$ cat config.mk
export PLATFORM = ihp-sg13g2
export DESIGN_NAME = morse_stream_encoder_flat
export DESIGN_NICKNAME = d
export VERILOG_FILES = /design/src/rtl/morse_stream_encoder_if.sv /design/src/rtl/morse_stream_encoder.sv /design/src/flat_wrapper.sv
export SDC_FILE = /design/constraint.sdc
export NUM_CORES = 1
export LEC_CHECK = 0
export BUFFER_PORTS_ARGS = -buffer_cell sg13g2_buf_1
export CAP_MARGIN = 20
export CORE_MARGIN = 25
export CORE_UTILIZATION = 45
export CTS_CLUSTER_SIZE = 8
export DETAILED_ROUTE_END_ITERATION = 6
export PLACE_DENSITY = 0.69
export SYNTH_ARGS = -nofsm -noshare
export SYNTH_HDL_FRONTEND = slang
export SYNTH_SLANG_ARGS = --single-unit
$ cat constraint.sdc
create_clock -name clk -period 2.2 [get_ports clk]
set_clock_uncertainty 0.05 [all_clocks]
set_input_delay 0.11 -clock clk [delete_from_list [all_inputs] [get_ports clk]]
set_output_delay 0.11 -clock clk [all_outputs]
set_load 0.05 [all_outputs]
$ cat src/rtl/morse_stream_encoder_if.sv
// Character-in / light-out bundle for morse_stream_encoder.
// The master drives codes and abort; the encoder (slave) returns handshake and status.
interface morse_stream_encoder_if;
    logic [5:0] code_in;
    logic       code_valid;
    logic       code_ready;
    logic       abort;
    logic       light;
    logic       busy;
    logic       err;

    modport master (
        output code_in, code_valid, abort,
        input  code_ready, light, busy, err
    );

    modport slave (
        input  code_in, code_valid, abort,
        output code_ready, light, busy, err
    );
endinterface

$ cat src/rtl/morse_stream_encoder.sv
// Streaming Morse encoder: one character per handshake, mark/space/letter-gap timing on one light.
// Digits 0-9 (codes 26-35) are decoded only when MORSE_DIGITS_EN is defined.
module morse_stream_encoder #(
    parameter int unsigned UNIT_CYCLES = 25000000,
    parameter int unsigned DASH_UNITS  = 3,
    parameter int unsigned GAP_UNITS   = 3,
    parameter int unsigned TIMER_W     = 27
) (
    input logic                    clk,
    input logic                    resetn,
    morse_stream_encoder_if.slave  bus
);

    typedef enum logic [1:0] {StIdle, StMark, StSpace, StLgap} state_e;

    localparam logic [TIMER_W-1:0] DotLast  = TIMER_W'(UNIT_CYCLES - 1);
    localparam logic [TIMER_W-1:0] DashLast = TIMER_W'(DASH_UNITS * UNIT_CYCLES - 1);
    localparam logic [TIMER_W-1:0] GapLast  = TIMER_W'(GAP_UNITS * UNIT_CYCLES - 1);

    // Returns {supported, length[2:0], pattern[4:0]}; pattern is LSB-first, 1 = dash.
    function automatic logic [8:0] decode(input logic [5:0] code);
        logic [8:0] dec;
        dec = '0;
        case (code)
            6'd0:  dec = {1'b1, 3'd2, 5'd2};   // A .-
            6'd1:  dec = {1'b1, 3'd4, 5'd1};   // B -...
            6'd2:  dec = {1'b1, 3'd4, 5'd5};   // C -.-.
            6'd3:  dec = {1'b1, 3'd3, 5'd1};   // D -..
            6'd4:  dec = {1'b1, 3'd1, 5'd0};   // E .
            6'd5:  dec = {1'b1, 3'd4, 5'd4};   // F ..-.
            6'd6:  dec = {1'b1, 3'd3, 5'd3};   // G --.
            6'd7:  dec = {1'b1, 3'd4, 5'd0};   // H ....
            6'd8:  dec = {1'b1, 3'd2, 5'd0};   // I ..
            6'd9:  dec = {1'b1, 3'd4, 5'd14};  // J .---
            6'd10: dec = {1'b1, 3'd3, 5'd5};   // K -.-
            6'd11: dec = {1'b1, 3'd4, 5'd2};   // L .-..
            6'd12: dec = {1'b1, 3'd2, 5'd3};   // M --
            6'd13: dec = {1'b1, 3'd2, 5'd1};   // N -.
            6'd14: dec = {1'b1, 3'd3, 5'd7};   // O ---
            6'd15: dec = {1'b1, 3'd4, 5'd6};   // P .--.
            6'd16: dec = {1'b1, 3'd4, 5'd11};  // Q --.-
            6'd17: dec = {1'b1, 3'd3, 5'd2};   // R .-.
            6'd18: dec = {1'b1, 3'd3, 5'd0};   // S ...
            6'd19: dec = {1'b1, 3'd1, 5'd1};   // T -
            6'd20: dec = {1'b1, 3'd3, 5'd4};   // U ..-
            6'd21: dec = {1'b1, 3'd4, 5'd8};   // V ...-
            6'd22: dec = {1'b1, 3'd3, 5'd6};   // W .--
            6'd23: dec = {1'b1, 3'd4, 5'd9};   // X -..-
            6'd24: dec = {1'b1, 3'd4, 5'd13};  // Y -.--
            6'd25: dec = {1'b1, 3'd4, 5'd3};   // Z --..
`ifdef MORSE_DIGITS_EN
            6'd26: dec = {1'b1, 3'd5, 5'd31};  // 0 -----
            6'd27: dec = {1'b1, 3'd5, 5'd30};  // 1 .----
            6'd28: dec = {1'b1, 3'd5, 5'd28};  // 2 ..---
            6'd29: dec = {1'b1, 3'd5, 5'd24};  // 3 ...--
            6'd30: dec = {1'b1, 3'd5, 5'd16};  // 4 ....-
            6'd31: dec = {1'b1, 3'd5, 5'd0};   // 5 .....
            6'd32: dec = {1'b1, 3'd5, 5'd1};   // 6 -....
            6'd33: dec = {1'b1, 3'd5, 5'd3};   // 7 --...
            6'd34: dec = {1'b1, 3'd5, 5'd7};   // 8 ---..
            6'd35: dec = {1'b1, 3'd5, 5'd15};  // 9 ----.
`else
`endif
            default: dec = '0;
        endcase
        return dec;
    endfunction

    state_e             state_q, state_d;
    logic [TIMER_W-1:0] timer_q, timer_d;
    logic [4:0]         pat_q, pat_d;
    logic [2:0]         len_q, len_d;
    logic [2:0]         sym_q, sym_d;
    logic               err_q, err_d;
    logic [8:0]         dec;
    logic [TIMER_W-1:0] mark_last;

    assign dec       = decode(bus.code_in);
    assign mark_last = pat_q[0] ? DashLast : DotLast;

    always_comb begin
        state_d = state_q;
        timer_d = timer_q + TIMER_W'(1);
        pat_d   = pat_q;
        len_d   = len_q;
        sym_d   = sym_q;
        err_d   = 1'b0;
        case (state_q)
            StIdle: begin
                timer_d = '0;
                // abort is ignored here, so an accept in the same cycle still wins
                if (bus.code_valid) begin
                    if (dec[8]) begin
                        pat_d   = dec[4:0];
                        len_d   = dec[7:5];
                        sym_d   = '0;
                        state_d = StMark;
                    end else begin
                        err_d = 1'b1;
                    end
                end
            end
            StMark: begin
                if (bus.abort) begin
                    state_d = StLgap;
                    timer_d = '0;
                end else if (timer_q == mark_last) begin
                    timer_d = '0;
                    if (sym_q == len_q - 3'd1) begin
                        state_d = StLgap;
                    end else begin
                        state_d = StSpace;
                        pat_d   = pat_q >> 1;
                    end
                end
            end
            StSpace: begin
                if (bus.abort) begin
                    state_d = StLgap;
                    timer_d = '0;
                end else if (timer_q == DotLast) begin
                    state_d = StMark;
                    timer_d = '0;
                    sym_d   = sym_q + 3'd1;
                end
            end
            StLgap: begin
                if (timer_q == GapLast) begin
                    state_d = StIdle;
                    timer_d = '0;
                end
            end
            default: begin
                state_d = StIdle;
                timer_d = '0;
            end
        endcase
    end

    always_ff @(posedge clk) begin
        if (!resetn) begin
            state_q <= StIdle;
            timer_q <= '0;
            pat_q   <= '0;
            len_q   <= '0;
            sym_q   <= '0;
            err_q   <= 1'b0;
        end else begin
            state_q <= state_d;
            timer_q <= timer_d;
            pat_q   <= pat_d;
            len_q   <= len_d;
            sym_q   <= sym_d;
            err_q   <= err_d;
        end
    end

    assign bus.light      = (state_q == StMark);
    assign bus.busy       = (state_q != StIdle);
    assign bus.code_ready = (state_q == StIdle);
    assign bus.err        = err_q;

endmodule
$ cat src/flat_wrapper.sv
// flat-port wrapper written by rule: the top's interface ports become plain ports
module morse_stream_encoder_flat 
#(
    parameter int unsigned UNIT_CYCLES = 25000000,
    parameter int unsigned DASH_UNITS  = 3,
    parameter int unsigned GAP_UNITS   = 3,
    parameter int unsigned TIMER_W     = 27
)
  (clk, resetn, bus_code_in, bus_code_valid, bus_abort, bus_code_ready, bus_light, bus_busy, bus_err);
  morse_stream_encoder_if bus_i ();
  input logic clk;
  input logic resetn;
  input wire logic [$bits(bus_i.code_in)-1:0] bus_code_in;
  input wire logic [$bits(bus_i.code_valid)-1:0] bus_code_valid;
  input wire logic [$bits(bus_i.abort)-1:0] bus_abort;
  output wire logic [$bits(bus_i.code_ready)-1:0] bus_code_ready;
  output wire logic [$bits(bus_i.light)-1:0] bus_light;
  output wire logic [$bits(bus_i.busy)-1:0] bus_busy;
  output wire logic [$bits(bus_i.err)-1:0] bus_err;
  assign bus_i.code_in = bus_code_in;
  assign bus_i.code_valid = bus_code_valid;
  assign bus_i.abort = bus_abort;
  assign bus_code_ready = bus_i.code_ready;
  assign bus_light = bus_i.light;
  assign bus_busy = bus_i.busy;
  assign bus_err = bus_i.err;
  morse_stream_encoder #(.UNIT_CYCLES(UNIT_CYCLES), .DASH_UNITS(DASH_UNITS), .GAP_UNITS(GAP_UNITS), .TIMER_W(TIMER_W)) u_core (.clk(clk), .resetn(resetn), .bus(bus_i));
endmodule
Word level (Yosys, flattened, before mapping)
Memory sizes are Yosys's and may differ from the RTL's.
Cells that the tools add are included.
Storage, ports and cells
  bits in registers: 41
  ROM bits: 256
  input bits: 10
  output and inout bits: 4
  logic and storage cells: 65
  memories: 1
Cells by class
  add/sub/neg operators: 3
  equal/unequal tests: 17
  multiplexer cells: 29
  reductions and logical operators: 9
Memory list
  (name not given): depth 32, bits a word 8, rd ports 1, clocked after memory_dff 0, wr ports 0, RTL line morse_stream_encoder.sv:24  | case (code)
Operator list (number)
  $mux W27: 6
  $pmux W27 S4: 1
  $add A27 B1 Y27 const B: 1
  $eq A27 B25 Y1 const B: 1
  $eq A27 B27 Y1: 1
  $eq A27 B27 Y1 const B: 1
  $mux W5: 5
  $mux W2: 7
  $mux W3: 4
  $pmux W5 S2: 1
  $reduce_and A5 Y1: 2
  $mux W9: 1
  $ne A2 B1 Y1 const B: 4
  $ne A2 B2 Y1 const B: 4
  $pmux W2 S4: 1
  $ne A3 B2 Y1 const B: 2
  $pmux W3 S2: 1
  $reduce_and A3 Y1: 2
  $reduce_and A6 Y1: 1
  $reduce_bool A2 Y1: 3
  $eq A2 B2 Y1 const B: 2
  $add A3 B1 Y3 const B: 1
  $eq A3 B3 Y1: 1
  $sub A3 B1 Y3 const B: 1
  3 further kinds: 4

Logic depth before layout (Yosys ltp)
Gate-level depths: netlist of run 1.
  depth after elaboration: 6
  depth in mapped cells: 9
  mapped depth without buffers: 6

Worst setup path before layout of run 1
No wires, ideal clock.
  kind: register to register
  start: register u_core.state_q[0]
  end: register u_core.sym_q[2]
  setup time: 0.138 ns
  arrival: 1.401 ns
  data required time: 2.012 ns
  slack: 0.610 ns
  cell stages (with the launch flop): 8
  buffers on the path: 1
  period minus slack after synthesis: 1.590 ns
  cells stage by stage: dfrbpq_1 -> buf_2 -> nor2_1 -> and2_1 -> nand2_1 -> a221oi_1 -> nand3_1 -> a221oi_1
Between the ends
  word-level cells in the longest chain between the ends: 3
  elaborated cells on any way between the ends: 9
  classes of those cells: eq/ne (5); mux (1); reduce/logical (3)
RTL lines
  start, declared: RTL line morse_stream_encoder.sv:69  | state_e state_q, state_d;
  start signal, assigned: RTL line morse_stream_encoder.sv:142  | state_q <= StIdle;
  start signal, assigned: RTL line morse_stream_encoder.sv:149  | state_q <= state_d;
  $logic_not A2 Y1 (*)
  named net bus_code_ready: RTL line flat_wrapper.sv:16  | output wire logic [$bits(bus_i.code_ready)-1:0] bus_code_ready;
  $ne A2 B1 Y1 (no source line) (tied with other cells)
  $reduce_and A5 Y1 (no source line)
  end signal, assigned: RTL line morse_stream_encoder.sv:153  | sym_q <= sym_d;
  end, declared: RTL line morse_stream_encoder.sv:73  | logic [2:0] sym_q, sym_d;
Mark *: on every way through the listed nets, which the timed path passes. The rest lies on a longest branch.
A chain may end at the register's enable or synchronous reset.

Worst setup path after layout of run 1
  start: register u_core.timer_q[12]
  end: register u_core.timer_q[20]
Between the ends
  word-level cells in the longest chain between the ends: 4
  elaborated cells on any way between the ends: 10
  classes of those cells: add/sub (1); eq/ne (3); mux (6)
RTL lines
  start, declared: RTL line morse_stream_encoder.sv:70  | logic [TIMER_W-1:0] timer_q, timer_d;
  start signal, assigned: RTL line morse_stream_encoder.sv:150  | timer_q <= timer_d;
  $add A27 B1 Y27 (tied with other cells): RTL line morse_stream_encoder.sv:83  | timer_d = timer_q + TIMER_W'(1);
  $mux W27 (on tied branches): RTL line morse_stream_encoder.sv:121, morse_stream_encoder.sv:107
  $mux W27 (on tied branches): RTL line morse_stream_encoder.sv:118, morse_stream_encoder.sv:104
  $pmux W27 S4 (*): RTL line morse_stream_encoder.sv:88  | case (state_q)
Mark *: on every way between the ends. The rest lies on a longest branch, timed or not.

==> results of run 1 <==
==> worst reg2reg max path, stage by stage (launching register included) <==
cell	delay [ps]
dfrbpq_1	220
nand2b_1	100
nor4_1	280
nand4_1	250
a221oi_1	310
a21o_1	320
nor2_1	80
==> area by class of cell <==
type / instances / share of cell area
flip-flops and latches: 40 / 0.3792
clock buffers: 9 / 0.02528
inverters: 16 / 0.01685
tie cells: 40 / 0.05618
repair buffers: 22 / 0.03090
multi-input cells: 252 / 0.4916
==> placed cells by master (no fill, tap or decap), types with 4 or more instances in the layout <==
cell / n
tiehi: 40
xor2_1: 10
nor3_1: 13
and3_1: 5
nand2b_1: 13
a21o_1: 6
nor2b_1: 9
nand2_1: 24
a221oi_1: 4
nor4_1: 8
xnor2_1: 18
mux2_1: 7
nand4_1: 13
and2_1: 13
buf_1: 22
buf_4: 9
dfrbpq_1: 40
nor2_1: 45
or3_1: 4
a21oi_1: 18
o21ai_1: 17
a22oi_1: 7
inv_1: 16
nand3_1: 8
==> cell families after synthesis <==
kind of cell | count (synthesis)
and+or+nand+nor | 165
xor gates and xnor gates | 28
muxes | 7
AOI/OAI and AO/OA | 52
DFF | 40
buffers and inverters | 30
other | 1
==> power breakdown <==
group	total, mW	switching (mW)	internal, mW
clock	0.312	0.162	0.150
sequential	1.04	0.0157	1.02
combinational	0.300	0.204	0.0959
==> worst max path at each step <==
stage                             from                 end  slack [ps]  cells after the start
floorplan            u_core.state_q[0]     u_core.sym_q[2]         610                      7
global placement     u_core.timer_q[0]  u_core.timer_q[24]         510                      6
detailed placement   u_core.timer_q[1]  u_core.timer_q[24]         480                      6
CTS                  u_core.timer_q[1]  u_core.timer_q[21]         480                      6
global route         u_core.timer_q[0]  u_core.timer_q[24]         340                      6
finish              u_core.timer_q[12]  u_core.timer_q[20]         460                      6
==> layer usage <==
metal	part of all wire	vias to the layer above	wire length, µm
Metal5	0	-	0
Metal1	-	1214	-
Metal2	0.54	961	4178
Metal4	0.027	0	208
Metal3	0.44	38	3414
==> through the flow <==
stage | area, µm² | hold slack [ps] | instances | worst slack [ps]
final | 5167 | 117.9 | 379 | 464.2
after global routing | 5167 | 138.2 | 379 | 336.6
after CTS | 5167 | 100.7 | 379 | 480.5
after detailed placement | 5037 | 253.3 | 370 | 481.4
after global placement | 5037 | 245.3 | 370 | 510.2
after floorplan | 4990 | 179.4 | 362 | 610.3
==> flip-flops by register name, summed over array words and instances, names as in the netlist <==
register,flops
u_core.timer_q,27
u_core.pat_q,4
u_core.len_q,3
u_core.sym_q,3
u_core.state_q,2
u_core.bus.err,1
==> impl_metrics.py, run 1 <==
metrics = {
    "finish": {
        "num-fill-cells": 589,
        "regArea_um2": 1960,
        "multi_input_comb_area_um2": 2540,
        "final_util": 0.5167,
        "drive_gt1_frac": 0.02902,
        "layout.nets": 391,
        "diodes": 0,
        "area_growth_pct": 9.792,
    },
    "routing": {
        "ant_nets": 0,
        "drc": 0,
        "firstDrtPassIters": 4,
        "vias": 2213,
        "wl_per_cell_um": 20.58,
        "drt_iter0_markers": 135,
        "wl_um": 7800,
        "viasPerCell": 5.839,
    },
    "global_routing": {
        "grt.overflow.total": 0,
        "grt_use_total": 0.04706,
        "metal4_usage": 0.002115,
        "grtUsagemetal3": 0.07182,
        "grt_pass1_wl_um": 12910,
        "antenna_found_initial": 0,
        "grt_use_metal2": 0.1200,
        "grt_pass1_vias": 2241,
        "grt_busiest_layer": "Metal2",
        "grt_start_max_net_pins": 9,
    },
    "setup_path": {
        "cp_slowest_cell": "a21o_1",
        "ff2ff_path_depth": 6,
        "r2r_setup_slack_ps": 460,
        "r2r-start": "u_core.timer_q[12]",
        "path_max_fanout": 8,
        "crit_chain": "nand2b_1 -> nor4_1 -> nand4_1 -> a221oi_1 -> a21o_1 -> nor2_1",
        "crit_family": "simple AND/OR/NAND/NOR gates",
        "worstReg2RegEnd": "u_core.timer_q[20]",
        "worstSetupStartpointType": "flip-flop",
        "cp-end-kind": "flip-flop",
        "worstPathRequired_ps": 2250,
        "path_buf_inv": 0,
        "worst_ep_arrival_time_ps": 1790,
        "path_class": "reg2reg",
        "critical-path-max-stage-delay_ps": 320,
    },
    "power_and_ir_drop": {
        "power_mw": 1.649,
        "p_leak_nw": 316.3,
        "powerDensity_nw_per_um2": 319.1,
        "vdd_ir_drop_max_v": 0.003129,
    },
    "min_path": {
        "hp-class": "in2reg",
        "hold_depth": 4,
        "hold_end": "u_core.bus.err",
        "min_from": "bus_code_valid",
    },
    "sta": {
        "period_needed_ps": 1736,
        "max_freq_ghz": 0.5761,
        "rsz0062_at_grt": "no",
        "slew_violations": 0,
        "period_share": 0.7890,
        "worst_pin_slew_ps": 438.2,
        "setup-violations-final": 0,
        "timing.slew.headroom": 0.8252,
        "hold_viol_final": 0,
        "setup_tns_ps": 0,
        "drv_fanout": 0,
    },
    "synthesis": {
        "synth-xor-area-share": 0.08636,
        "yosys.area.top_type_share": 0.4164,
        "ys_top_cells_by_count": "nor2_1, dfrbpq_1, nand2_1",
        "synth_comb_area_leader": "simple AND/OR/NAND/NOR gates",
        "synth_cells": 323,
        "synthFlopType": "dfrbpq_1",
        "synth.area.mux_share": 0.02699,
        "yosysWarnings": 1,
        "synth_area_um2": 4707,
        "synth-simple-area-share": 0.3142,
        "yosys.cell_count.top_type": "nor2_1",
        "synth.distinct_cells": 30,
        "yosysTopAreaCell": "dfrbpq_1",
        "synth_compound_area_frac": 0.1121,
        "avgSynthCellArea_um2": 14.57,
        "synth_seq_cells": 40,
        "ys_seq_area_frac": 0.4164,
        "synth_area_leaders": "dfrbpq_1, nor2_1, xnor2_1, nand2_1, a21oi_1",
    },
    "clock_network": {
        "cts_tree": "built",
        "clk_pin_slew_ps": 40,
        "cts_buffer_depth": 2,
        "clock-root-buffer": "buf_4",
        "h-tree-depth": 3,
        "cts_sinks": 40,
        "cts_resized": 0,
        "insertion_delay_ps": 230,
        "cts_buffers": 9,
        "cts_hold_buf": 0,
        "cts_setup_buffers": 0,
    },
    "outcome": {
        "status": "finished clean",
    },
    "job": {
        "drv_cap": 0,
    },
    "placed_design": {
        "hpwlAfterDp_um": 6059,
        "portBuffers": 13,
        "place.gp.congestion": 0.4688,
    },
    "floorplanning": {
        "start_util": 0.4706,
        "fp.dieW_um": 152.3,
        "tap_cells": 0,
        "coreArea_um2": 10000,
        "io_pins": 14,
        "fp.dieH_um": 152.3,
        "dieArea_um2": 23190,
        "rows": 26,
    },
}
No activity file was read; power rests on OpenSTA's default activity.
==> inputs of run 2 (changes only) <==
Settings changed: ABC_AREA from default to 1, PLACE_DENSITY 0.69 to 0.72.
Clock period 2.2 ns to 1.48 ns, I/O delays scaled along.
==> run 2 against run 1 <==
Critical endpoint is now u_core.timer_q[26]. Synthesized area shrank 9.7%. The run now ends with negative setup slack unresolved. Sequential power rose by 56%. Clock power up 67%. Global-route usage grew 0.46 points. Non-clock buffer count is 66 higher. Largest cell class unchanged. Power grew 66%. Worst hold slack worse by 97 ps. Via count rose by 8.4%. Cell area up 6.6%.
==> impl_metrics.py, run 2 <==
metrics = {
    "synthesis": {
        "ys_seq_area_frac": 0.4610,
        "synth_area_leaders": "dfrbpq_1, nor2_1, inv_1, a21oi_1, nor3_1",
        "synthFlopType": "dfrbpq_1",
        "synth_seq_cells": 40,
        "yosys.cell_count.top_type": "inv_1",
        "yosys.area.top_type_share": 0.4610,
        "ys_top_cells_by_count": "inv_1, nor2_1, dfrbpq_1",
        "synth_cells": 316,
        "yosysWarnings": 1,
        "yosysTopAreaCell": "dfrbpq_1",
        "avgSynthCellArea_um2": 13.45,
        "synth.distinct_cells": 25,
        "synth_area_um2": 4251,
    },
    "floorplanning": {
        "tap_cells": 0,
        "rows": 25,
        "coreArea_um2": 9117,
        "io_pins": 14,
        "start_util": 0.4663,
        "fp.dieW_um": 147.2,
        "fp.dieH_um": 147.2,
        "dieArea_um2": 21670,
    },
    "routing": {
        "metal3_length_um": 3180,
        "highest_layer": "Metal5",
        "viasPerCell": 5.261,
        "vias": 2399,
        "wl_um": 7987,
        "wl_metal4_um": 450,
        "drt-metal2-wl_um": 4334,
        "drt_iter0_markers": 157,
        "wl_per_cell_um": 17.52,
        "drc": 0,
        "firstDrtPassIters": 4,
        "ant_nets": 0,
    },
    "power_and_ir_drop": {
        "powerDensity_nw_per_um2": 498.2,
        "vdd_ir_drop_max_v": 0.004865,
        "p_leak_nw": 240.4,
    },
    "outcome": {
        "violations": "negative setup slack",
        "status": "complete, but fails checks",
    },
    "global_routing": {
        "grt_pass1_vias": 2340,
        "grt_pass1_wl_um": 12930,
        "grt_use_total": 0.05164,
        "antenna_found_initial": 0,
        "grt.overflow.total": 0,
        "grt_start_max_net_pins": 9,
    },
    "setup_path": {
        "worstPathRequired_ps": 1540,
        "crit_chain": "nand2_2 -> nor3_2 -> nand4_1 -> nor3_2 -> nand4_1 -> nor3_2 -> nand4_1 -> buf_4 -> nor3_2 -> buf_1 -> nand2_2 -> nand2_2 -> nand2_2 -> nor2_1",
        "path_class": "reg2reg",
        "cp_slowest_cell": "dfrbpq_2",
        "worstReg2RegEnd": "u_core.timer_q[26]",
        "ff2ff_path_depth": 14,
        "cp-end-kind": "flip-flop",
        "critical-path-max-stage-delay_ps": 190,
        "r2r_setup_slack_ps": -340,
        "r2r-start": "u_core.timer_q[0]",
        "worst_ep_arrival_time_ps": 1880,
        "crit_family": "simple AND/OR/NAND/NOR gates",
        "worstSetupStartpointType": "flip-flop",
        "path_buf_inv": 2,
        "path_max_fanout": 3,
    },
    "finish": {
        "final_cell_mix": "buf_1, inv_1, nor2_1",
        "num-fill-cells": 527,
        "largest_register_ffs": 27,
        "regArea_um2": 1963,
        "area_growth_pct": 29.58,
        "regMostFlops": "u_core.timer_q",
        "multi_input_comb_area_um2": 2090,
        "top_regs": "u_core.timer_q: 27 flops, u_core.pat_q: 4 flops",
        "layout.nets": 461,
        "diodes": 0,
        "drive_gt1_frac": 0.1206,
        "final_common_cell": "buf_1",
        "design_area_um2": 5509,
    },
    "sta": {
        "timing.slew.headroom": 0.9088,
        "period_needed_ps": 1817,
        "drv_fanout": 0,
        "worst_hold_slack_ps": 21.33,
        "setup-violations-final": 23,
        "max_freq_ghz": 0.5503,
        "slew_violations": 0,
        "rsz0062_at_grt": "yes",
        "worst_pin_slew_ps": 228.6,
        "timing.final.ws_setup_ps": -337.3,
        "hold_viol_final": 0,
        "period_share": 1.228,
        "setup_tns_ps": -3919,
    },
    "min_path": {
        "hold_depth": 3,
        "min_from": "bus_code_in[5]",
        "hp-class": "in2reg",
        "hold_end": "u_core.bus.err",
    },
    "placed_design": {
        "hpwlAfterDp_um": 5891,
        "place_area_um2": 5000,
        "pre_cts_ws_ps": -277.7,
        "portBuffers": 13,
        "place.gp.congestion": 0.4906,
    },
    "clock_network": {
        "clk_pin_slew_ps": 50,
        "cts_tree": "built",
        "cts_sinks": 40,
        "clock-root-buffer": "buf_4",
        "cts_buffer_depth": 2,
        "h-tree-depth": 3,
        "insertion_delay_ps": 230,
        "cts_buffers": 9,
    },
    "job": {
        "drv_cap": 0,
    },
}
==> run 2: area by class of cell <==
class                           instances  share of cell area
Clock buffer                           16             0.03294
Inverter                               53             0.05501
Multi-Input combinational cell        219              0.3794
Sequential cell                        40              0.3564
Tie cell                               40             0.05270
Timing Repair Buffer                   88              0.1235
==> run 2: kinds of logic after synthesis <==
| group | count (synthesis) | share of synthesized area |
|---|---|---|
| AO/OA/AOI/OAI | 61 | 0.1361 |
| flip-flops | 40 | 0.4610 |
| AND/OR/NAND/NOR | 149 | 0.2975 |
| other | 1 | 0.001707 |
| XOR/XNOR | 9 | 0.03073 |
| buffers and inverters | 56 | 0.07299 |
==> run 2: per-layer routing <==
layer / vias to the layer above / track usage
Metal1: 1302 / -
Metal2: 1020 / 0.1371
Metal3: 74 / 0.07451
Metal4: 3 / 0.002758
Metal5: - / 0
==> run 2: worst max path at each step <==
stage | startpoint | to | slack, ps | cells after the start
6_report | u_core.timer_q[0] | u_core.timer_q[26] | -340 | 14
4_1_cts | u_core.timer_q[1] | u_core.timer_q[26] | -260 | 13
5_1_grt | u_core.timer_q[0] | u_core.timer_q[26] | -480 | 14
3_3_place_gp | u_core.timer_q[1] | u_core.timer_q[22] | -180 | 14
2_1_floorplan | u_core.timer_q[1] | u_core.timer_q[21] | -340 | 11
3_5_place_dp | u_core.timer_q[1] | u_core.timer_q[26] | -280 | 12
==> run 2: timing repair <==
item,4_1_cts,5_1_grt
endpoints found under the setup margin,26,26
setup buffers,16,9
hold buffers,1,0
endpoints found under the hold margin,1,0
gates resized for setup,19,12
cloned,0,0
pin swaps,13,20
==> run 2: through the flow <==
| step | instances | power [mW] | util |
|---|---|---|---|
| global route | 456 | 2.877 | 0.6042 |
| detailed placement | 416 | 2.162 | 0.5485 |
| CTS | 447 | 2.721 | 0.5906 |
| global placement | 416 | 2.147 | 0.5485 |
| floorplan | 355 | 2.003 | - |
| finish | 456 | 2.744 | 0.6042 |
==> run 2: worst register-to-register path, stage by stage, from the launching register on <==
cell      delay, ps
dfrbpq_2        190
nand2_2          60
nor3_2          110
nand4_1         170
nor3_2          130
nand4_1         180
nor3_2          140
nand4_1         120
buf_4           110
nor3_2          100
buf_1           120
nand2_2          70
nand2_2          50
nand2_2          50
nor2_1           50
==> run 2: where the power goes <==
| part | switching [mW] | internal, mW |
|---|---|---|
| Sequential | 0.0425 | 1.57 |
| Clock | 0.246 | 0.276 |
| Combinational | 0.414 | 0.191 |
| Total | 0.702 | 2.04 |
